This design was run with a modified .lib file in place of the original IHP SG13G2 PDK's. Gate delays, capacitances and power were changed (see the excerpt below), so these are not the results of the original IHP SG13G2. The PDK's .lef, .gds and wire RC files are unchanged.

**src/rtl/mac_rr_arbiter.sv**
```systemverilog
// Round-robin arbiter that shares one non-stallable pipelined MAC between R
// requesters. It grants a whole vector at a time, routes results back in grant
// order through a tag FIFO, and buffers them in a credit-limited result FIFO.
module mac_rr_arbiter #(
    parameter int T     = 16,
    parameter int R     = 2,
    parameter int VEC_S = 8,
    parameter int D     = 4
) (
    input  logic             clk,
    input  logic             reset,
    input  logic [R-1:0]     req_valid,
    output logic [R-1:0]     req_ready,
    input  logic [R*T-1:0]   req_a,
    input  logic [R*T-1:0]   req_b,
    input  logic [R*T-1:0]   req_x,
    output logic [T-1:0]     mac_a,
    output logic [T-1:0]     mac_b,
    output logic [T-1:0]     mac_x,
    output logic             mac_valid_in,
    input  logic [T-1:0]     mac_f,
    input  logic             mac_valid_out,
    output logic [R-1:0]     rsp_valid,
    output logic [T-1:0]     rsp_data,
    input  logic [R-1:0]     rsp_ready,
    output logic             busy,
    output logic             err
);

    localparam int TW = $clog2(R);
    localparam int BW = (VEC_S > 1) ? $clog2(VEC_S) : 1;
    localparam int OW = $clog2(D + 1);
    localparam int PW = (D > 1) ? $clog2(D) : 1;

    typedef enum logic {IDLE, STREAM} state_t;

    function automatic int rr_index(input int base, input int k);
        int s;
        s = base + k;
        if (s >= R) s = s - R;
        return s;
    endfunction

    function automatic logic [PW-1:0] ptr_inc(input logic [PW-1:0] p);
        return (p == PW'(D - 1)) ? '0 : p + 1'b1;
    endfunction

    state_t          state_q, state_d;
    logic [TW-1:0]   g_q, g_d;
    logic [TW-1:0]   rr_q, rr_d;
    logic [BW-1:0]   beat_q, beat_d;
    logic [OW-1:0]   out_q, out_d;
    logic            err_q;
    logic [T-1:0]    hold_a_q, hold_b_q, hold_x_q;

    logic [TW-1:0]   tag_mem [D];
    logic [PW-1:0]   tag_wr_q, tag_rd_q;
    logic [OW-1:0]   tag_cnt_q;

    logic [TW-1:0]   res_tag_mem [D];
    logic [T-1:0]    res_data_mem [D];
    logic [PW-1:0]   res_wr_q, res_rd_q;
    logic [OW-1:0]   res_cnt_q;

    logic [T-1:0]    a_lane [R];
    logic [T-1:0]    b_lane [R];
    logic [T-1:0]    x_lane [R];

    logic            grant;
    logic [TW-1:0]   grant_idx;
    logic [TW-1:0]   cand;
    logic            beat_acc;
    logic            last_beat;
    logic            tag_pop;
    logic            res_nonempty;
    logic [TW-1:0]   res_head_tag;
    logic            res_pop;

    // Unpack the per-requester operand buses into lanes
    always_comb begin
        for (int i = 0; i < R; i++) begin
            a_lane[i] = req_a[i*T +: T];
            b_lane[i] = req_b[i*T +: T];
            x_lane[i] = req_x[i*T +: T];
        end
    end

    // Cyclic search from rr_q for the next requester to grant while credits remain
    always_comb begin
        grant     = 1'b0;
        grant_idx = '0;
        cand      = '0;
        for (int k = 0; k < R; k++) begin
            cand = TW'(rr_index(int'(rr_q), k));
            if (!grant && req_valid[cand]) begin
                grant     = 1'b1;
                grant_idx = cand;
            end
        end
        if (state_q != IDLE || out_q >= OW'(D)) grant = 1'b0;
    end

    assign beat_acc     = (state_q == STREAM) && req_valid[g_q];
    assign last_beat    = beat_acc && (beat_q == BW'(VEC_S - 1));
    assign tag_pop      = mac_valid_out && (tag_cnt_q != '0);
    assign res_nonempty = (res_cnt_q != '0);
    assign res_head_tag = res_tag_mem[res_rd_q];
    assign res_pop      = res_nonempty && rsp_ready[res_head_tag];

    // Next-state logic: grant in IDLE, count accepted beats in STREAM
    always_comb begin
        state_d = state_q;
        g_d     = g_q;
        beat_d  = beat_q;
        rr_d    = rr_q;
        case (state_q)
            IDLE: begin
                if (grant) begin
                    g_d     = grant_idx;
                    beat_d  = '0;
                    state_d = STREAM;
                end
            end
            STREAM: begin
                if (last_beat) begin
                    state_d = IDLE;
                    beat_d  = '0;
                    rr_d    = (g_q == TW'(R - 1)) ? '0 : g_q + 1'b1;
                end else if (beat_acc) begin
                    beat_d = beat_q + 1'b1;
                end
            end
            default: state_d = IDLE;
        endcase
    end

    // Credit counter: one credit per granted vector, returned on result pop
    always_comb begin
        out_d = out_q;
        case ({grant, res_pop})
            2'b10:   out_d = out_q + 1'b1;
            2'b01:   out_d = out_q - 1'b1;
            default: out_d = out_q;
        endcase
    end

    // Requester handshake and MAC drive; data holds its last value outside STREAM
    always_comb begin
        req_ready    = '0;
        mac_a        = hold_a_q;
        mac_b        = hold_b_q;
        mac_x        = hold_x_q;
        mac_valid_in = beat_acc;
        if (state_q == STREAM) begin
            req_ready[g_q] = 1'b1;
            mac_a          = a_lane[g_q];
            mac_b          = b_lane[g_q];
            mac_x          = x_lane[g_q];
        end
    end

    // Present the result FIFO head to its owner only
    always_comb begin
        rsp_valid = '0;
        rsp_data  = '0;
        if (res_nonempty) begin
            rsp_valid[res_head_tag] = 1'b1;
            rsp_data                = res_data_mem[res_rd_q];
        end
    end

    assign busy = (state_q == STREAM) || (out_q != '0);
    assign err  = err_q;

    // Control state, FIFO pointers/counts and MAC hold registers
    always_ff @(posedge clk) begin
        if (reset) begin
            state_q   <= IDLE;
            g_q       <= '0;
            rr_q      <= '0;
            beat_q    <= '0;
            out_q     <= '0;
            err_q     <= 1'b0;
            tag_wr_q  <= '0;
            tag_rd_q  <= '0;
            tag_cnt_q <= '0;
            res_wr_q  <= '0;
            res_rd_q  <= '0;
            res_cnt_q <= '0;
            hold_a_q  <= '0;
            hold_b_q  <= '0;
            hold_x_q  <= '0;
        end else begin
            state_q <= state_d;
            g_q     <= g_d;
            rr_q    <= rr_d;
            beat_q  <= beat_d;
            out_q   <= out_d;
            if (mac_valid_out && tag_cnt_q == '0) err_q <= 1'b1;
            if (grant)   tag_wr_q <= ptr_inc(tag_wr_q);
            if (tag_pop) tag_rd_q <= ptr_inc(tag_rd_q);
            case ({grant, tag_pop})
                2'b10:   tag_cnt_q <= tag_cnt_q + 1'b1;
                2'b01:   tag_cnt_q <= tag_cnt_q - 1'b1;
                default: tag_cnt_q <= tag_cnt_q;
            endcase
            if (tag_pop) res_wr_q <= ptr_inc(res_wr_q);
            if (res_pop) res_rd_q <= ptr_inc(res_rd_q);
            case ({tag_pop, res_pop})
                2'b10:   res_cnt_q <= res_cnt_q + 1'b1;
                2'b01:   res_cnt_q <= res_cnt_q - 1'b1;
                default: res_cnt_q <= res_cnt_q;
            endcase
            if (state_q == STREAM) begin
                hold_a_q <= mac_a;
                hold_b_q <= mac_b;
                hold_x_q <= mac_x;
            end
        end
    end

    // FIFO storage; validity is tracked by the pointers and counts above
    always_ff @(posedge clk) begin
        if (grant) tag_mem[tag_wr_q] <= grant_idx;
        if (tag_pop) begin
            res_tag_mem[res_wr_q]  <= tag_mem[tag_rd_q];
            res_data_mem[res_wr_q] <= mac_f;
        end
    end

endmodule
```
**config.mk**
```make
export PLATFORM = ihp-sg13g2
export DESIGN_NAME = mac_rr_arbiter
export DESIGN_NICKNAME = d
export VERILOG_FILES = /design/src/rtl/mac_rr_arbiter.sv
export SDC_FILE = /design/constraint.sdc
export NUM_CORES = 1
export LEC_CHECK = 0
export BUFFER_PORTS_ARGS = -buffer_cell sg13g2_buf_4
export CORE_ASPECT_RATIO = 1.2
export CORE_UTILIZATION = 25
export CTS_CLUSTER_DIAMETER = 120
export CTS_CLUSTER_SIZE = 8
export DETAILED_ROUTE_END_ITERATION = 8
export LIB_FILES = /design/modified/sg13g2_stdcell_typ_1p20V_25C.lib
export PLACE_DENSITY = 0.43
export SLEW_MARGIN = 20
export SYNTH_ARGS = -nofsm -noshare
export SYNTH_HDL_FRONTEND = slang
export SYNTH_SLANG_ARGS = --single-unit
export TNS_END_PERCENT = 5
```
**constraint.sdc**
```tcl
create_clock -name clk -period 1.56 [get_ports clk]
set_input_delay 0.156 -clock clk [delete_from_list [all_inputs] [get_ports clk]]
set_output_delay 0.156 -clock clk [all_outputs]
set_load 0.05 [all_outputs]
```
**ihp-sg13g2_excerpts/config.mk**
```make
# Excerpt of ihp-sg13g2/config.mk
# The design's config.mk overrides what is set with ?=.
export DONT_USE_CELLS += \
sg13g2_lgcp_1 \
sg13g2_sighold \
sg13g2_slgcp_1 \
sg13g2_dfrbp_2
export MIN_ROUTING_LAYER    ?= Metal2
export MAX_ROUTING_LAYER    ?= Metal5
```
**ihp-sg13g2_excerpts/tech.lef**
```lef
# Excerpt of ihp-sg13g2/lef/sg13g2_tech.lef
LAYER Metal2
  TYPE ROUTING ;
  DIRECTION VERTICAL ;
  PITCH 0.48 ;
  WIDTH 0.20 ;
END Metal2
LAYER Metal3
  TYPE ROUTING ;
  DIRECTION HORIZONTAL ;
  PITCH 0.42 ;
  WIDTH 0.20 ;
END Metal3
LAYER Metal4
  TYPE ROUTING ;
  DIRECTION VERTICAL ;
  PITCH 0.48 ;
  WIDTH 0.20 ;
END Metal4
LAYER Metal5
  TYPE ROUTING ;
  DIRECTION HORIZONTAL ;
  PITCH 0.42 ;
  WIDTH 0.20 ;
END Metal5
# Excerpt of ihp-sg13g2/lef/sg13g2_stdcell.lef
SITE CoreSite
  CLASS CORE ;
  SIZE 0.48 BY 3.78 ;
END CoreSite
```
**ihp-sg13g2_excerpts/setRC.tcl**
```tcl
# Excerpt of ihp-sg13g2/setRC.tcl
# kohm/um and pF/um, for estimates until the routed wires are extracted.
set_layer_rc -layer Metal2 -resistance 2.53519E-03 -capacitance 1.69121E-04
set_layer_rc -layer Metal3 -resistance 1.54329E-03 -capacitance 1.82832E-04
set_layer_rc -layer Metal4 -resistance 6.31424E-04 -capacitance 1.66454E-04
set_layer_rc -layer Metal5 -resistance 6.84051E-04 -capacitance 8.57431E-05
set_wire_rc -signal -resistance 2.07259E-03 -capacitance 1.73072E-04
set_wire_rc -clock -resistance 2.48603E-03 -capacitance 1.44812E-04
```
**ihp-sg13g2_excerpts/modified/cells.lib**
```liberty
/* modified .lib (not the original values) */
/* Excerpt of the modified library that the flow read. Cells: for some kinds of gate, the type with
   the most total area after synthesis of run 1. It also covers part of the worst setup path after
   layout of run 1. Delay tables are given for some arcs of that path, cut to the rows and columns
   near its slews and loads. Where several tables fit an arc's edges, the slowest sets its delay;
   tables that set no delay on this path are left out. Further tables are examples, with their first
   few index points only. Other cells, attributes and tables are omitted. */
/* /design/modified/sg13g2_stdcell_typ_1p20V_25C.lib (modified) */
library (sg13g2_stdcell_typ_1p20V_25C) {
  delay_model : table_lookup;
  capacitive_load_unit (1,pf);
  leakage_power_unit : "1pW";
  time_unit : "1ns";
  voltage_unit : "1V";
  nom_voltage : 1.2;
  power_lut_template (POWER_7x7ds1) {
    variable_1 : input_transition_time;
    variable_2 : total_output_net_capacitance;
  }
  lu_table_template (TIMING_DELAY_7x7ds1) {
    variable_1 : input_net_transition;
    variable_2 : total_output_net_capacitance;
  }
  power_lut_template (passive_POWER_7x1ds1) {
    variable_1 : input_transition_time;
  }
  cell (sg13g2_a21oi_1) {
    area : 9.072;
    cell_leakage_power : 151.11;
    pin (Y) {
      direction : "output";
      function : "!((A1*A2)+B1)";
      timing () {
        related_pin : "A2";
        timing_sense : negative_unate;
        timing_type : combinational;
        cell_fall (TIMING_DELAY_7x7ds1) {
          index_1 ("0.0186, 0.0966, 0.174");
          index_2 ("0.001, 0.0234, 0.039");
          values ( \
            "0.0515972, 0.163127, 0.238659", \
            "0.0855797, 0.207188, 0.283346", \
            "0.107918, 0.245349, 0.324573" \
          );
        }
      }
    }
    pin (A1) {
      direction : "input";
      capacitance : 0.00319476;
      rise_capacitance : 0.00316508;
      fall_capacitance : 0.00322444;
    }
    pin (A2) {
      direction : "input";
      capacitance : 0.00323246;
      rise_capacitance : 0.00328157;
      fall_capacitance : 0.00318335;
    }
    pin (B1) {
      direction : "input";
      capacitance : 0.00305099;
      rise_capacitance : 0.00312573;
      fall_capacitance : 0.00297626;
    }
  }
  cell (sg13g2_and2_1) {
    area : 9.072;
    cell_leakage_power : 114.216;
    pin (X) {
      direction : "output";
      function : "(A*B)";
      timing () {
        related_pin : "A";
        timing_sense : positive_unate;
        timing_type : combinational;
        cell_rise (TIMING_DELAY_7x7ds1) {
          index_1 ("0.0186, 0.0966, 0.174");
          index_2 ("0.001, 0.0234, 0.039");
          values ( \
            "0.078894, 0.160748, 0.212754", \
            "0.1172, 0.200212, 0.252128", \
            "0.142337, 0.226332, 0.278517" \
          );
        }
      }
    }
    pin (A) {
      direction : "input";
      capacitance : 0.0030765;
      rise_capacitance : 0.00307869;
      fall_capacitance : 0.0030743;
    }
    pin (B) {
      direction : "input";
      capacitance : 0.00306871;
      rise_capacitance : 0.00313329;
      fall_capacitance : 0.00300412;
    }
  }
  cell (sg13g2_buf_1) {
    area : 7.2576;
    cell_leakage_power : 167.682;
    pin (X) {
      direction : "output";
      function : "A";
    }
    pin (A) {
      direction : "input";
      capacitance : 0.00194652;
      rise_capacitance : 0.00197175;
      fall_capacitance : 0.00192128;
    }
  }
  cell (sg13g2_buf_4) {
    area : 14.5152;
    pin (X) {
      direction : "output";
      function : "A";
      timing () {
        related_pin : "A";
        timing_sense : positive_unate;
        timing_type : combinational;
        cell_rise (TIMING_DELAY_7x7ds1) {
          index_1 ("0.0186, 0.0966");
          index_2 ("0.001, 0.0936");
          values ( \
            "0.0651937, 0.134754", \
            "0.103557, 0.174206" \
          );
        }
        cell_fall (TIMING_DELAY_7x7ds1) {
          index_1 ("0.0966, 0.174, 0.3294");
          index_2 ("0.001, 0.0936, 0.156");
          values ( \
            "0.0918575, 0.151851, 0.184575", \
            "0.114563, 0.176475, 0.20917", \
            "0.146872, 0.213241, 0.246049" \
          );
        }
      }
    }
    pin (A) {
      direction : "input";
      capacitance : 0.00318385;
      rise_capacitance : 0.00331891;
      fall_capacitance : 0.00304879;
    }
  }
  cell (sg13g2_buf_8) {
    area : 23.5872;
    pin (X) {
      direction : "output";
      function : "A";
      timing () {
        related_pin : "A";
        timing_sense : positive_unate;
        timing_type : combinational;
        cell_rise (TIMING_DELAY_7x7ds1) {
          index_1 ("0.0186, 0.0966");
          index_2 ("0.001, 0.1872, 0.312");
          values ( \
            "0.0514008, 0.118414, 0.158772", \
            "0.0861842, 0.154279, 0.1945" \
          );
        }
      }
    }
    pin (A) {
      direction : "input";
      capacitance : 0.00736657;
      rise_capacitance : 0.00748961;
      fall_capacitance : 0.00724354;
    }
  }
  cell (sg13g2_dfrbpq_1) {
    area : 48.9888;
    cell_leakage_power : 622.83;
    pin (Q) {
      direction : "output";
      function : "IQ";
    }
    pin (CLK) {
      direction : "input";
      capacitance : 0.00249271;
      rise_capacitance : 0.00267242;
      fall_capacitance : 0.00228306;
      internal_power () {
        rise_power (passive_POWER_7x1ds1) {
          index_1 ("0.0186, 0.0966, 0.174");
          values ( \
            "0.01889, 0.0182295, 0.0182746" \
          );
        }
      }
    }
    pin (D) {
      direction : "input";
      capacitance : 0.00127766;
      rise_capacitance : 0.00126858;
      fall_capacitance : 0.00128675;
    }
    pin (RESET_B) {
      direction : "input";
      capacitance : 0.00457799;
      rise_capacitance : 0.00458693;
      fall_capacitance : 0.00457054;
    }
    ff (IQ,IQN) {
      clear : "RESET_B'";
      clocked_on : "CLK";
      next_state : "D";
    }
  }
  cell (sg13g2_dfrbpq_2) {
    area : 50.8032;
    pin (Q) {
      direction : "output";
      function : "IQ";
      timing () {
        related_pin : "CLK";
        timing_sense : non_unate;
        timing_type : rising_edge;
        cell_rise (TIMING_DELAY_7x7ds1) {
          index_1 ("0.0186, 0.0966");
          index_2 ("0.001, 0.0468");
          values ( \
            "0.207674, 0.296664", \
            "0.254235, 0.343213" \
          );
        }
      }
    }
    pin (CLK) {
      direction : "input";
      capacitance : 0.00250115;
      rise_capacitance : 0.00268116;
      fall_capacitance : 0.00229114;
    }
    pin (D) {
      direction : "input";
      capacitance : 0.00128095;
      rise_capacitance : 0.001272;
      fall_capacitance : 0.00128992;
    }
    pin (RESET_B) {
      direction : "input";
      capacitance : 0.00461765;
      rise_capacitance : 0.00462697;
      fall_capacitance : 0.00460988;
    }
    ff (IQ,IQN) {
      clear : "RESET_B'";
      clocked_on : "CLK";
      next_state : "D";
    }
  }
  cell (sg13g2_inv_1) {
    area : 5.4432;
    cell_leakage_power : 76.8639;
    pin (Y) {
      direction : "output";
      function : "!(A)";
      timing () {
        related_pin : "A";
        timing_sense : negative_unate;
        timing_type : combinational;
        cell_rise (TIMING_DELAY_7x7ds1) {
          index_1 ("0.0186, 0.0966, 0.174");
          index_2 ("0.001, 0.0234, 0.039");
          values ( \
            "0.0191252, 0.0789541, 0.119167", \
            "0.0370451, 0.118462, 0.160278", \
            "0.0459971, 0.149758, 0.19645" \
          );
        }
      }
    }
    pin (A) {
      direction : "input";
      capacitance : 0.00301082;
      rise_capacitance : 0.00306516;
      fall_capacitance : 0.0029565;
    }
  }
  cell (sg13g2_mux2_1) {
    area : 18.144;
    cell_leakage_power : 216.778;
    pin (X) {
      direction : "output";
      function : "(!S*A0)+(S*A1)";
      timing () {
        related_pin : "A0";
        timing_sense : positive_unate;
        timing_type : combinational;
        cell_rise (TIMING_DELAY_7x7ds1) {
          index_1 ("0.0186, 0.0966");
          index_2 ("0.001, 0.0234, 0.039");
          values ( \
            "0.0878716, 0.166418, 0.21579", \
            "0.127371, 0.206288, 0.255768" \
          );
        }
      }
      internal_power () {
        related_pin : "S";
        rise_power (POWER_7x7ds1) {
          index_1 ("0.0186, 0.0966");
          index_2 ("0.001, 0.0234, 0.039");
          values ( \
            "0.0126167, 0.0131457, 0.013184", \
            "0.0124897, 0.012992, 0.0130731" \
          );
        }
      }
    }
    pin (A0) {
      direction : "input";
      capacitance : 0.00297519;
      rise_capacitance : 0.00302062;
      fall_capacitance : 0.00292975;
    }
    pin (A1) {
      direction : "input";
      capacitance : 0.00308653;
      rise_capacitance : 0.00313178;
      fall_capacitance : 0.00304128;
    }
    pin (S) {
      direction : "input";
      capacitance : 0.00540383;
      rise_capacitance : 0.00545335;
      fall_capacitance : 0.00535431;
    }
  }
  cell (sg13g2_nand2b_1) {
    area : 9.072;
    cell_leakage_power : 111.898;
    pin (Y) {
      direction : "output";
      function : "!(!A_N*B)";
      timing () {
        related_pin : "B";
        timing_sense : negative_unate;
        timing_type : combinational;
        cell_fall (TIMING_DELAY_7x7ds1) {
          index_1 ("0.0186, 0.0966");
          index_2 ("0.001, 0.0234");
          values ( \
            "0.0582973, 0.204059", \
            "0.0942004, 0.258668" \
          );
        }
      }
    }
    pin (A_N) {
      direction : "input";
      capacitance : 0.00244398;
      rise_capacitance : 0.00247659;
      fall_capacitance : 0.00241136;
    }
    pin (B) {
      direction : "input";
      capacitance : 0.00329765;
      rise_capacitance : 0.00342664;
      fall_capacitance : 0.00316867;
    }
  }
  cell (sg13g2_nor2_1) {
    area : 7.2576;
    cell_leakage_power : 134.336;
    pin (Y) {
      direction : "output";
      function : "!(A+B)";
      timing () {
        related_pin : "A";
        timing_sense : negative_unate;
        timing_type : combinational;
        cell_rise (TIMING_DELAY_7x7ds1) {
          index_1 ("0.0186, 0.0966, 0.174");
          index_2 ("0.001, 0.0234");
          values ( \
            "0.0591465, 0.243813", \
            "0.0925109, 0.287696", \
            "0.11064, 0.325986" \
          );
        }
      }
      internal_power () {
        related_pin : "B";
        rise_power (POWER_7x7ds1) {
          index_1 ("0.0186, 0.0966");
          index_2 ("0.001, 0.0234");
          values ( \
            "0.00234026, 0.00277798", \
            "0.00225287, 0.00251261" \
          );
        }
      }
    }
    pin (A) {
      direction : "input";
      capacitance : 0.00288865;
      rise_capacitance : 0.00286157;
      fall_capacitance : 0.00291572;
    }
    pin (B) {
      direction : "input";
      capacitance : 0.00277311;
      rise_capacitance : 0.00284313;
      fall_capacitance : 0.00270307;
    }
  }
  cell (sg13g2_o21ai_1) {
    area : 9.072;
    cell_leakage_power : 102.578;
    pin (Y) {
      direction : "output";
      function : "!((A1+A2)*B1)";
      timing () {
        related_pin : "B1";
        timing_sense : negative_unate;
        timing_type : combinational;
        when : "(!A1 * A2)";
        cell_rise (TIMING_DELAY_7x7ds1) {
          index_1 ("0.0186, 0.0966");
          index_2 ("0.001, 0.0234, 0.039");
          values ( \
            "0.0306672, 0.12152, 0.182697", \
            "0.0584906, 0.17229, 0.234797" \
          );
        }
      }
    }
    pin (A1) {
      direction : "input";
      capacitance : 0.00354013;
      rise_capacitance : 0.00363739;
      fall_capacitance : 0.00344287;
    }
    pin (A2) {
      direction : "input";
      capacitance : 0.00350763;
      rise_capacitance : 0.00370392;
      fall_capacitance : 0.00331134;
    }
    pin (B1) {
      direction : "input";
      capacitance : 0.00337011;
      rise_capacitance : 0.0034646;
      fall_capacitance : 0.00327562;
    }
  }
  cell (sg13g2_or2_1) {
    area : 9.072;
    cell_leakage_power : 164.3;
    pin (X) {
      direction : "output";
      function : "(A+B)";
      timing () {
        related_pin : "A";
        timing_sense : positive_unate;
        timing_type : combinational;
        cell_rise (TIMING_DELAY_7x7ds1) {
          index_1 ("0.0186, 0.0966");
          index_2 ("0.001, 0.0234, 0.039");
          values ( \
            "0.0749677, 0.162714, 0.220479", \
            "0.124395, 0.212837, 0.270674" \
          );
        }
      }
    }
    pin (A) {
      direction : "input";
      capacitance : 0.00212313;
      rise_capacitance : 0.002115;
      fall_capacitance : 0.00213124;
    }
    pin (B) {
      direction : "input";
      capacitance : 0.00197552;
      rise_capacitance : 0.00202011;
      fall_capacitance : 0.00193093;
    }
  }
  cell (sg13g2_tiehi) {
    area : 7.2576;
    cell_leakage_power : 56.9048;
    pin (L_HI) {
      direction : "output";
      function : "1";
    }
  }
  cell (sg13g2_xnor2_1) {
    area : 14.5152;
    cell_leakage_power : 272.674;
    pin (Y) {
      direction : "output";
      function : "!(A^B)";
      timing () {
        related_pin : "A";
        timing_sense : non_unate;
        timing_type : combinational;
        cell_rise (TIMING_DELAY_7x7ds1) {
          index_1 ("0.0186, 0.0966, 0.174");
          index_2 ("0.001, 0.0234");
          values ( \
            "0.0723468, 0.247932", \
            "0.108977, 0.290715", \
            "0.131733, 0.327668" \
          );
        }
      }
    }
    pin (A) {
      direction : "input";
      capacitance : 0.0047223;
      rise_capacitance : 0.00475018;
      fall_capacitance : 0.00469442;
    }
    pin (B) {
      direction : "input";
      capacitance : 0.00427418;
      rise_capacitance : 0.00429207;
      fall_capacitance : 0.00425629;
    }
  }
}
```
(results with the modified .lib)
# After elaboration in Yosys (flattened, before gate mapping)
# Memories as Yosys holds them, arrays and structs flattened. A register that Yosys moved wholly into a read port is not among the register bits.
# Index checks and enable logic that the tools add are counted.
word_totals:
  output_inout_bits: 71
  ff_bits: 72
  in_bits: 119
  ramBits: 72
  word_cells: 137
  n_memories: 3
classes:
  n_eq_ne: 13
  reduce_logical: 21
  muxes: 58
  add_sub_neg: 15
  bitwise_logic: 2
  order_cmp: 10
memory_table:
  columns: ["name", "words", "width", "rd", "rd_ports_with_merged_regs", "wr", "line", "text"]
  rows:
  - ["res_data_mem", 4, 16, 1, 1, 1, "61", "logic [T-1:0] res_data_mem [D];"]
  - ["res_tag_mem", 4, 1, 1, 1, 1, "60", "logic [TW-1:0] res_tag_mem [D];"]
  - ["tag_mem", 4, 1, 1, 1, 1, "56", "logic [TW-1:0] tag_mem [D];"]
op_table:
  columns: ["op", "n"]
  rows:
  - ["$mux 16", 13]
  - ["$mux 2", 12]
  - ["$pmux 3 s2", 4]
  - ["$mux 1", 23]
  - ["$eq 2x2->1 const B", 7]
  - ["$add 3x1->3 const B", 4]
  - ["$mux 3", 3]
  - ["$reduce_bool 3->1", 3]
  - ["$sub 3x1->3 const B", 3]
  - ["$add 2x1->2 const B", 4]
  - ["$logic_and 1x1->1", 8]
  - ["$lt 1x2->1 const B", 4]
  - ["$eq 2x1->1 const B", 3]
  - ["$reduce_and 2->1", 3]
  - ["$reduce_bool 2->1", 3]
  - ["$ge 2x2->1 const B", 2]
  - ["$eq 3x3->1 const B", 1]
  - ["$ge 3x3->1 const B", 1]
  - ["$logic_not 3->1", 1]
  - ["$ne 3x1->1 const B", 1]
  - ["$add 1x1->2 const B", 1]
  - ["$demux 1 s1", 2]
  - ["$ge 1x1->1 const B", 2]
  - ["$ge 1x2->1 const B", 1]
  - ["8 further kinds", 10]

# Longest topological paths before layout
# Gate-level depths: netlist of run 1.
logic_depth:
  ltp_word: 11
  ltp_mapped: 8
  ltp_nobuf: 6

# Least setup slack after synthesis of run 1
# OpenSTA, ideal clock, no wires.
synth_timing:
  path_kind: "reg-to-reg"
  startpoint: "register (tool-made name)"
  endpoint: "register out_q[1]"
  setup_time_ps: 167
  required_ps: 1393
  synth_period_minus_slack_ps: 1491
  path_slack_ps: 69
  arrival_ps: 1324
  stages_incl_launch_ff: 7
  path_buffers: 1
  path_cell_list: "dfrbpq_1 buf_16 mux4_1 mux2_2 nand4_1 and3_1 nor3_2"
synth_lines:
  columns: ["element", "line", "text"]
  rows:
  - ["end signal: assignment", "198", "out_q <= out_d;"]
  - ["end: declaration", "52", "logic [OW-1:0] out_q, out_d;"]

# Worst setup path in the final report of run 1
layout_timing:
  startpoint: "register g_q"
  endpoint: "output mac_x[4]"
layout_via:
  elab_chain_len: 5
layout_rtl:
  columns: ["element", "line", "text"]
  rows:
  - ["start: declaration", "49", "logic [TW-1:0] g_q, g_d;"]
  - ["start signal: assignment", "195", "g_q <= g_d;"]
  - ["$not 1->2 (implied by the code)", "158", "mac_x = x_lane[g_q];"]
  - ["$mux 16 (implied by the code) (3 in a row)", "158", null]
  - ["$mux 16", "154", "if (state_q == STREAM) begin"]
  - ["end: declaration", "19", "output logic [T-1:0] mac_x,"]
# Every way passes these cells. The select of a mux whose other input is x is not followed.

# Use of the excerpt's cells after synthesis of run 1
synth_cells_by_type:
  columns: ["lib_cell", "n", "area_um2"]
  rows:
  - ["dfrbpq_1", 148, 7250.3]
  - ["mux2_1", 75, 1360.8]
  - ["nor2_1", 124, 899.9]
  - ["and2_1", 67, 607.8]
  - ["a21oi_1", 61, 553.4]
  - ["o21ai_1", 52, 471.7]
  - ["nand2b_1", 49, 444.5]
  - ["buf_1", 36, 261.3]
  - ["xnor2_1", 10, 145.2]
  - ["buf_4", 6, 87.1]
  - ["inv_1", 11, 59.9]
  - ["or2_1", 2, 18.1]
  - ["tiehi", 1, 7.3]
  - ["types not in the excerpt (22)", 88, 1475.0]
  - ["all cells", 730, 13642.3]

# Cell delays on the worst setup path of the routed design of run 1
# Extracted parasitics: loads include the wires, and delays are computed at the effective capacitance, not at the whole load.
layout_path_start:
  path_kind: "reg-to-output"
  launch_clk_at_ns: 0.3146
layout_arcs:
  columns: ["lib_cell", "pins", "edge_in_out", "wire_delay_in_ns", "input_slew_ns", "fanout", "load_cap_pF", "arc_delay_ns"]
  rows:
  - ["dfrbpq_2", "CLK -> Q", "rise -> rise", 0.0000, 0.0249, 4, 0.0293, 0.2662]
  - ["buf_8", "A -> X", "rise -> rise", 0.0004, 0.0874, 8, 0.0627, 0.1026]
  - ["buf_2", "A -> X", "rise -> rise", 0.0037, 0.0422, 6, 0.0231, 0.0932]
  - ["buf_4", "A -> X", "rise -> rise", 0.0001, 0.0525, 7, 0.0312, 0.1045]
  - ["nand2b_1", "B -> Y", "rise -> fall", 0.0003, 0.0434, 1, 0.0050, 0.0968]
  - ["o21ai_1", "B1 -> Y", "fall -> rise", 0.0000, 0.0680, 1, 0.0083, 0.0825]
  - ["a21oi_1", "A2 -> Y", "rise -> fall", 0.0001, 0.1330, 2, 0.0098, 0.1468]
  - ["buf_4", "A -> X", "fall -> fall", 0.0001, 0.0991, 1, 0.0544, 0.1264]
layout_capture:
  arrival_ns: 1.3395
  required_ns: 1.4040
  path_slack_ns: 0.0645

(results with the modified .lib)
==> flow_metrics.py, run 1 <==
metrics = {
    "run_status": {
        "status": "finished with violations",
        "violations": "max-fanout violations",
    },
    "timing": {
        "finalHoldViolCount": 0,
        "clock-skew-final_ps": 7.86,
        "worst_pin_slew_ps": 281,
        "rsz0062_at_grt": "yes",
        "max_freq_ghz": 0.669,
        "fin_crit_ps": 1500,
        "max_slew_margin_pct": 88.8,
        "whs_ps": 60.1,
        "finalSetupViolCount": 0,
        "fin_crit_sh_pct": 95.9,
        "finalSetupTns_ps": 0,
        "drv_fanout": 1,
        "maxSlewViolCount": 0,
    },
    "route": {
        "drc": 0,
        "wl_metal2_um": 15100,
        "wl_metal4_um": 66,
        "dr.pass1.iters": 4,
        "dr_wl_metal3_um": 14500,
        "drt_wl_total_um": 29700,
        "ant_nets": 0,
        "via_count": 5951,
        "wl_per_cell_um": 25.3,
        "via_per_inst": 5.09,
        "drt_iter0_markers": 202,
    },
    "logic_synthesis": {
        "ys_seq_elements": 148,
        "yosysTopAreaCellShare_pct": 53.1,
        "ys_seq_area_share_pct": 53.1,
        "ys_top_cells_by_area": "dfrbpq_1 53%, mux2_1 10%, nor2_1 6.6%, mux4_1 5.0%, and2_1 4.5%",
        "synth_area_mm2": 0.0136,
        "synth_largest_area_cell": "dfrbpq_1",
        "ys.warnings.count": 1,
        "postSynthAreaPerCell_um2": 18.7,
        "syn_inst": 730,
        "synth_cell_types": 35,
    },
    "die": {
        "pin_count": 190,
        "start_util_pct": 25.3,
        "num_rows": 67,
        "taps": 0,
        "core-area_mm2": 0.0539,
        "dieArea_mm2": 0.0722,
        "die_w_um": 248,
        "die_h_um": 291,
    },
    "grt": {
        "grt_pass1_wl_um": 45700,
        "antenna_found_initial": 0,
        "first_global_vias": 6678,
        "grt_max_degree": 17,
        "grt_usage_pct": 5.57,
        "grt_overflow": 0,
    },
    "layout": {
        "n_fill_cell": 3445,
        "multi_input_area_mm2": 0.00602,
        "regArea_mm2": 0.00726,
        "nets": 1279,
        "syn2layout_area_growth_pct": 44.4,
        "drive_above_1_share_pct": 29.5,
        "diodes": 0,
    },
    "power_and_ir_drop": {
        "power_frac_clock_pct": 28.5,
        "p_leak_nw": 2320,
        "p_switching_mw": 3.54,
        "seq_power_share_pct": 50.8,
        "pwr_density_cell_mw_per_mm2": 1130,
        "peakVddDrop_uv": 14000,
        "swShare_pct": 15.9,
        "comb_power_share_pct": 20.8,
        "p_int_mw": 18.7,
    },
    "worst_setup_path": {
        "arrival_ps": 1340,
        "path_max_fanout": 8,
        "cp.required_ps": 1400,
        "reg2reg_slack_ps": 80,
        "crit_type": "reg2out",
        "r2r_cells": 5,
        "start_kind": "flip-flop",
        "worstSetupEndpointType": "primary output",
        "r2r-end": "res_cnt_q[1]$_SDFFE_PP0P_",
    },
    "run": {
        "cap_violations": 0,
    },
    "worst_hold_path": {
        "min_to": "res_data_mem[1][13]$_DFFE_PP_",
        "hold_class": "in2reg",
        "min-delay-start": "mac_f[13]",
        "min_path_cells": 2,
    },
    "clocking": {
        "cts_root_buf": "buf_8",
        "cts_hold_buf": 0,
        "clk_pin_slew_ps": 20,
        "cts_buffers": 49,
        "cts_buffer_depth": 3,
        "htree_levels": 5,
        "cts_tree": "done",
        "worstSkewPairLatency_ps": 320,
        "cts_sinks": 148,
    },
    "place": {
        "port_buffers": 189,
        "routabilityCongestion": 0.586,
        "hpwl_um": 23600,
    },
}
-- placed cells by master, fill, tap and decap left out, drive strengths merged, types with 6 or more instances in the layout --
cell type | Yosys | layout
buf | 53 | 346
tiehi | 1 | 148
dfrbpq | 148 | 148
nor2 | 127 | 127
mux2 | 76 | 76
and2 | 67 | 67
a21oi | 61 | 61
o21ai | 52 | 52
nand2b | 50 | 50
mux4 | 18 | 18
inv | 11 | 11
xnor2 | 10 | 10
nand3 | 9 | 9
nand2 | 6 | 6
nor4 | 6 | 6
nor3 | 6 | 6
-- routing by layer --
layer / part of all wire, % / up-vias / global-route usage (%)
Metal5: 0.030 / - / 0
Metal4: 0.22 / 4 / 0
Metal3: 49 / 11 / 9.95
Metal2: 51 / 2587 / 12.5
Metal1: - / 3349 / -
-- sequential cells by signal, summed over array words and instances, names as in the netlist, named ones only --
register	flops
res_cnt_q	3
tag_mem	4
rr_q	1
err	1
res_data_mem	64
res_rd_q	2
tag_wr_q	2
tag_rd_q	2
hold_x_q	16
beat_q	3
hold_b_q	16
hold_a_q	16
out_q	3
tag_cnt_q	3
g_q	1
res_wr_q	2
state_q	1
res_tag_mem	4
-- worst max-delay path: stages, from the launching register on --
cell and delay (ps):
dfrbpq_2 270, buf_8 100, buf_2 90, buf_4 100, nand2b_1 100, o21ai_1 80
a21oi_1 150, buf_4 130
-- timing repair --
| action | in CTS | in global routing |
|---|---|---|
| resized for setup | 41 | 49 |
| gates cloned | 0 | 0 |
| setup buffers | 2 | 3 |
| setup endpoints to repair | 82 | 83 |
| pin swaps | 7 | 17 |
-- how the worst max path moves through the flow --
stage / from / end / slack (ps) / cells past startpoint
detailed placement: tag_cnt_q[0]$_SDFFE_PP0P_ / res_data_mem[3][2]$_DFFE_PP_ / -60 / 5
CTS: g_q$_SDFFE_PP0P_ / mac_b[1] / -4 / 6
global placement: tag_cnt_q[2]$_SDFFE_PP0P_ / res_data_mem[3][3]$_DFFE_PP_ / -40 / 5
floorplan: flip-flop / out_q[1]$_SDFFE_PP0P_ / 70 / 6
finish: g_q$_SDFFE_PP0P_ / mac_x[4] / 60 / 7
global route: g_q$_SDFFE_PP0P_ / mac_x[15] / -80 / 7
-- cell type report --
class	instances	area share, %
sequential	148	36.8
multi-input combinational	517	30.6
timing repair buffer	285	18.7
clock buffer	61	8.19
tie	148	5.45
inverter	11	0.304
-- cells by family after synthesis --
group | synth area share, %
xor+xnor | 1.38
mux | 15.1
flops | 53.1
other cells | 0.0532
buf+inv | 3.99
compound gates | 8.13
simple gates | 18.2
-- through the flow --
stage / setup slack (ps) / utilization (%) / instance area (um^2) / power, mW / std cells
after floorplan: 69.4 / - / 14700 / 14.3 / 877
after global placement: -44.1 / 32.8 / 17700 / 15.8 / 1104
after detailed placement: -63.3 / 32.8 / 17700 / 15.8 / 1104
after CTS: -3.87 / 36.1 / 19400 / 22.3 / 1167
after global routing: -78.7 / 36.6 / 19700 / 23.0 / 1170
final: 64.5 / 36.6 / 19700 / 22.3 / 1170
-- power groups by stage --
stage | clock network, mW | logic [mW] | registers, mW
4_1_cts | 6.45 | 4.57 | 11.3
5_1_grt | 6.66 | 4.94 | 11.4
2_1_floorplan | 0 | 3.01 | 11.3
3_3_place_gp | 0 | 4.44 | 11.4
6_report | 6.34 | 4.62 | 11.3
3_5_place_dp | 0 | 4.45 | 11.4
-- Yosys cell counts (all sizes together) --
library cell and instances:
mux4 18, nand3 9, nor4 6, nor2b 5, nand2 6, nand4 4
a22oi 4, inv 11, or3 1, a21o 2, dfrbpq 148, nor2 127
nor3 6, and3 1, buf 53, xor2 3, xnor2 10, nand2b 50
a221oi 1, mux2 76, nand3b 3, a21oi 61, o21ai 52, and2 67
or2 2, and4 3, tiehi 1
No activity file was read; power rests on OpenSTA's default activity.
==> run 2, diff against run 1 <==
--- a/config.mk
+++ b/config.mk
@@ -6,7 +6,6 @@
 export NUM_CORES = 1
 export LEC_CHECK = 0
 export BUFFER_PORTS_ARGS = -buffer_cell sg13g2_buf_4
-export CORE_ASPECT_RATIO = 1.2
 export CORE_UTILIZATION = 25
 export CTS_CLUSTER_DIAMETER = 120
 export CTS_CLUSTER_SIZE = 8
(results with the modified .lib)
==> run 2 against run 1 <==
Against the previous run: the flow still finishes with violations (max-fanout violations); largest cell class unchanged; critical path type is now reg2reg; register-to-register slack lost 30 ps; critical path depth is 2 lower; largest power group unchanged; combinational power grew 2%; via count fell by 0.77%; core utilization rose by 0.23 points.
==> flow_metrics.py, run 2 (synthesis gave the netlist of run 1 again) <==
metrics = {
    "run_status": {
        "status": "finished with violations",
        "violations": "max-fanout violations",
    },
    "worst_setup_path": {
        "crit_type": "reg2reg",
        "reg2reg_slack_ps": 50,
        "worstSetupEndpointType": "flip-flop",
        "r2r-end": "res_cnt_q[1]$_SDFFE_PP0P_",
        "r2r_cells": 5,
        "arrival_ps": 1640,
        "start_kind": "flip-flop",
        "cp.required_ps": 1690,
        "path_max_fanout": 5,
    },
    "die": {
        "pin_count": 190,
        "taps": 0,
        "dieArea_mm2": 0.0721,
        "start_util_pct": 25.4,
        "die_w_um": 269,
        "die_h_um": 269,
        "num_rows": 61,
        "core-area_mm2": 0.0538,
    },
    "place": {
        "place_area_mm2": 0.0176,
        "hpwl_um": 23700,
        "routabilityCongestion": 0.524,
        "place_inst": 1098,
        "port_buffers": 189,
        "post-place-ws_ps": 30.7,
    },
    "power_and_ir_drop": {
        "p_leak_nw": 2310,
        "p_int_mw": 18.8,
        "p_switching_mw": 3.57,
        "power_mw": 22.4,
        "pwr_density_cell_mw_per_mm2": 1130,
        "peakVddDrop_uv": 12000,
        "comb_power_share_pct": 21.1,
        "power_frac_clock_pct": 28.4,
        "seq_power_share_pct": 50.5,
        "swShare_pct": 15.9,
    },
    "grt": {
        "antenna_found_initial": 0,
        "first_global_vias": 6460,
        "grt_overflow": 0,
        "grt_pass1_wl_um": 45400,
        "grt_usage_pct": 5.53,
        "grt_max_degree": 17,
    },
    "layout": {
        "final_cells": 1169,
        "largest_reg_flops": 64,
        "utilization_pct": 36.8,
        "syn2layout_area_growth_pct": 45.1,
        "regMostFlops": "res_data_mem",
        "nets": 1278,
        "diodes": 0,
        "mostFrequentLayoutCells": "202 x buf_4, 148 x tiehi, 142 x dfrbpq_1",
        "final_common_cell": "buf_4",
        "design_area_mm2": 0.0198,
        "drive_above_1_share_pct": 29.2,
    },
    "timing": {
        "fin_crit_sh_pct": 96.6,
        "max_slew_margin_pct": 84.7,
        "maxSlewViolCount": 0,
        "worst_pin_slew_ps": 385,
        "finalSetupTns_ps": 0,
        "finalSetupViolCount": 0,
        "drv_fanout": 1,
        "final.setup.worst_slack_ps": 53.2,
        "rsz0062_at_grt": "yes",
        "max_freq_ghz": 0.664,
        "finalHoldViolCount": 0,
        "clock-skew-final_ps": 6.12,
        "fin_crit_ps": 1510,
        "whs_ps": 28.3,
    },
    "clocking": {
        "cts_sinks": 148,
        "cts_tree": "done",
        "cts_buffer_depth": 3,
        "cts_root_buf": "buf_8",
        "cts_buffers": 49,
        "worstSkewPairLatency_ps": 320,
        "htree_levels": 5,
        "clk_pin_slew_ps": 20,
    },
    "worst_hold_path": {
        "hold_class": "in2reg",
        "min_path_cells": 2,
        "min-delay-start": "reset",
        "min_to": "rr_q$_SDFFE_PP0P_",
    },
    "route": {
        "via_count": 5905,
        "drt_iter0_markers": 176,
        "wl_per_cell_um": 25.7,
        "drc": 0,
        "drt_wl_total_um": 30000,
        "via_per_inst": 5.05,
        "ant_nets": 0,
        "dr.pass1.iters": 4,
    },
    "run": {
        "cap_violations": 0,
    },
}
[run 2: changes by cell type in the layout (fill, tap and decap cells not counted), moves of 3 or more]
cell,previous run,this run
a21oi_2,29,24
buf_4,197,202
buf_8,40,46
dfrbpq_1,145,142
buf_1,45,49
nor2_1,122,119
buf_2,48,32
nor2_2,5,8
dfrbpq_2,3,6
a21oi_1,32,37
[run 2: worst max path at each step]
stage,start,endpoint,slack [ps],cells past startpoint
floorplan,flip-flop,out_q[1]$_SDFFE_PP0P_,70,6
global placement,flip-flop,out_q[1]$_SDFFE_PP0P_,40,5
detailed placement,flip-flop,out_q[1]$_SDFFE_PP0P_,30,5
CTS,g_q$_SDFFE_PP0P_,mac_a[9],-20,7
global route,g_q$_SDFFE_PP0P_,mac_b[9],-40,7
finish,flip-flop,res_cnt_q[1]$_SDFFE_PP0P_,50,5
[run 2: routing by layer]
metal	vias up	track usage [%]	wire, um
Metal5	-	0	0
Metal2	2532	13.9	17100
Metal4	0	0	102
Metal1	3351	-	-
Metal3	22	8.74	12800
[run 2: final cells by class]
cell class	count	area (um^2)
tie	148	1070
multi-input combinational	517	6010
sequential	148	7260
clock buffer	61	1610
fill	3420	34000
inverter	11	59.9
timing repair buffer	284	3780
[run 2: critical path, cell delays in order (launching register included)]
cell      delay, ps
dfrbpq_2        230
mux4_1          320
mux2_2          280
nor2_2          140
a221oi_1        140
nor4_2          200
[run 2: power by group through the flow]
stage / combinational [mW] / sequential (mW) / clock (mW)
floorplan: 3.01 / 11.3 / 0
global placement: 4.46 / 11.4 / 0
detailed placement: 4.46 / 11.4 / 0
CTS: 4.57 / 11.3 / 6.46
global route: 5.05 / 11.4 / 6.67
finish: 4.72 / 11.3 / 6.35
[run 2: timing repair]
item	in CTS	in global routing
pin swaps	6	12
setup buffers	8	2
hold buffers	0	0
gates cloned	0	0
setup endpoints to repair	55	121
resized for setup	32	74
==> run 3, diff against run 2 <==
--- a/config.mk
+++ b/config.mk
@@ -11,7 +11,7 @@
 export CTS_CLUSTER_SIZE = 8
 export DETAILED_ROUTE_END_ITERATION = 8
 export LIB_FILES = /design/modified/sg13g2_stdcell_typ_1p20V_25C.lib
-export PLACE_DENSITY = 0.43
+export PLACE_DENSITY = 0.41
 export SLEW_MARGIN = 20
 export SYNTH_ARGS = -nofsm -noshare
 export SYNTH_HDL_FRONTEND = slang
==> constraint.sdc (replaced) <==
create_clock -name clk -period 1.65 [get_ports clk]
set_input_delay 0.165 -clock clk [delete_from_list [all_inputs] [get_ports clk]]
set_output_delay 0.165 -clock clk [all_outputs]
set_load 0.05 [all_outputs]
(results with the modified .lib)
==> run 3 against run 2 <==
Against the previous run: the run still ends with max-fanout violations unresolved; combinational power is 7.6% lower; critical path type is now reg2out; clock skew rose by 10 ps; final cell count barely moved; global-route usage rose by 0.068 points.
==> flow_metrics.py, run 3 (synthesis gave the netlist of run 1 again) <==
metrics = {
    "run_status": {
        "status": "finished with violations",
        "violations": "max-fanout violations",
    },
    "power_and_ir_drop": {
        "pwr_density_cell_mw_per_mm2": 1070,
        "p_leak_nw": 2310,
        "peakVddDrop_uv": 6240,
        "power_mw": 21.0,
    },
    "route": {
        "dr.pass1.iters": 4,
        "drc": 0,
        "wl_metal4_um": 246,
        "via_count": 5939,
        "wl_per_cell_um": 26.1,
        "ant_nets": 0,
        "via_per_inst": 5.08,
        "wl_metal2_um": 17300,
        "drt_iter0_markers": 207,
        "drt_wl_total_um": 30500,
        "dr_wl_metal3_um": 13000,
    },
    "place": {
        "hpwl_um": 24300,
        "routabilityCongestion": 0.520,
        "place_area_mm2": 0.0177,
        "port_buffers": 189,
        "place_inst": 1104,
        "post-place-ws_ps": 5.26,
    },
    "timing": {
        "drv_fanout": 1,
        "maxSlewViolCount": 0,
        "finalSetupViolCount": 0,
        "fin_crit_ps": 1540,
        "fin_crit_sh_pct": 93.1,
        "finalHoldViolCount": 0,
        "clock-skew-final_ps": 16.5,
        "rsz0062_at_grt": "yes",
        "max_freq_ghz": 0.651,
        "max_slew_margin_pct": 78.8,
        "worst_pin_slew_ps": 531,
        "final.setup.worst_slack_ps": 113,
    },
    "die": {
        "start_util_pct": 25.4,
        "pin_count": 190,
        "num_rows": 61,
        "die_w_um": 269,
        "die_h_um": 269,
        "core-area_mm2": 0.0538,
        "dieArea_mm2": 0.0721,
        "taps": 0,
    },
    "worst_setup_path": {
        "reg2reg_slack_ps": 120,
        "path_common_cell": "buf_4",
        "slowest_stage": "dfrbpq_2",
        "crit_type": "reg2out",
        "startpoint": "g_q$_SDFFE_PP0P_",
        "crit_buf_inv": 3,
        "start_kind": "flip-flop",
        "path_max_fanout": 8,
        "worstSetupEndpointType": "primary output",
        "path_cells": "buf_4 -> buf_1 -> nand2b_1 -> o21ai_1 -> a21oi_1 -> buf_4",
        "crit_family": "buffers and inverters",
        "arrival_ps": 1370,
        "cp.required_ps": 1480,
        "slowest_delay_ps": 270,
    },
    "layout": {
        "nets": 1279,
        "regMostFlops": "res_data_mem",
        "syn2layout_area_growth_pct": 43.8,
        "multi_input_area_mm2": 0.00603,
        "design_area_mm2": 0.0196,
        "regArea_mm2": 0.00726,
        "final_cells": 1170,
        "mostFrequentLayoutCells": "198 x buf_4, 148 x tiehi, 145 x dfrbpq_1",
        "n_fill_cell": 3462,
        "final_common_cell": "buf_4",
        "utilization_pct": 36.5,
        "drive_above_1_share_pct": 28.9,
        "largest_reg_flops": 64,
        "diodes": 0,
    },
    "worst_hold_path": {
        "hold_class": "in2reg",
        "min-delay-start": "mac_f[8]",
    },
    "clocking": {
        "cts_buffer_depth": 3,
        "clk_pin_slew_ps": 20,
        "cts_sinks": 148,
        "cts_tree": "done",
        "cts_buffers": 49,
        "cts_root_buf": "buf_8",
        "cts_hold_buf": 0,
        "htree_levels": 5,
        "worstSkewPairLatency_ps": 320,
    },
    "grt": {
        "grt_overflow": 0,
        "grt_usage_pct": 5.60,
        "grt_pass1_wl_um": 46200,
        "grt_max_degree": 17,
        "first_global_vias": 6573,
        "antenna_found_initial": 0,
    },
    "run": {
        "cap_violations": 0,
    },
}
[run 3: final timing paths]
| kind | cells after the start | end |
|---|---|---|
| worst max register to register | 5 | out_q[1]$_SDFFE_PP0P_ |
| worst min register to register | 2 | err$_SDFFE_PP0P_ |
| worst max-delay path | 6 | mac_x[4] |
| worst min-delay path | 2 | res_data_mem[3][8]$_DFFE_PP_ |
[run 3: report_power, final]
group          switching, mW  internal [mW]
sequential             0.298           10.4
combinational           1.89           2.47
clock                   1.18           4.80
[run 3: metrics by stage]
stage	hold WS (ps)	setup TNS [ps]
CTS	27.8	-8.80
finish	66.2	0
global placement	374	0
floorplan	318	0
global route	15.3	-306
detailed placement	365	0
[run 3: layout make-up]
cell class	count	share of cell area, %
timing repair buffer	285	18.3
multi-input combinational	517	30.7
inverter	11	0.305
tie	148	5.48
clock buffer	61	8.22
sequential	148	37.0
[run 3: what timing repair did]
item | CTS | global route
gates resized for setup | 21 | 55
pin swaps | 0 | 5
setup buffers | 0 | 5
endpoints found under the setup margin | 60 | 61
endpoints found under the hold margin | 0 | 0
[run 3: metal layers]
| layer | track usage [%] | share of wire [%] |
|---|---|---|
| Metal2 | 14.0 | 57 |
| Metal3 | 8.92 | 43 |
| Metal4 | 0 | 0.81 |
| Metal5 | 0 | 0 |
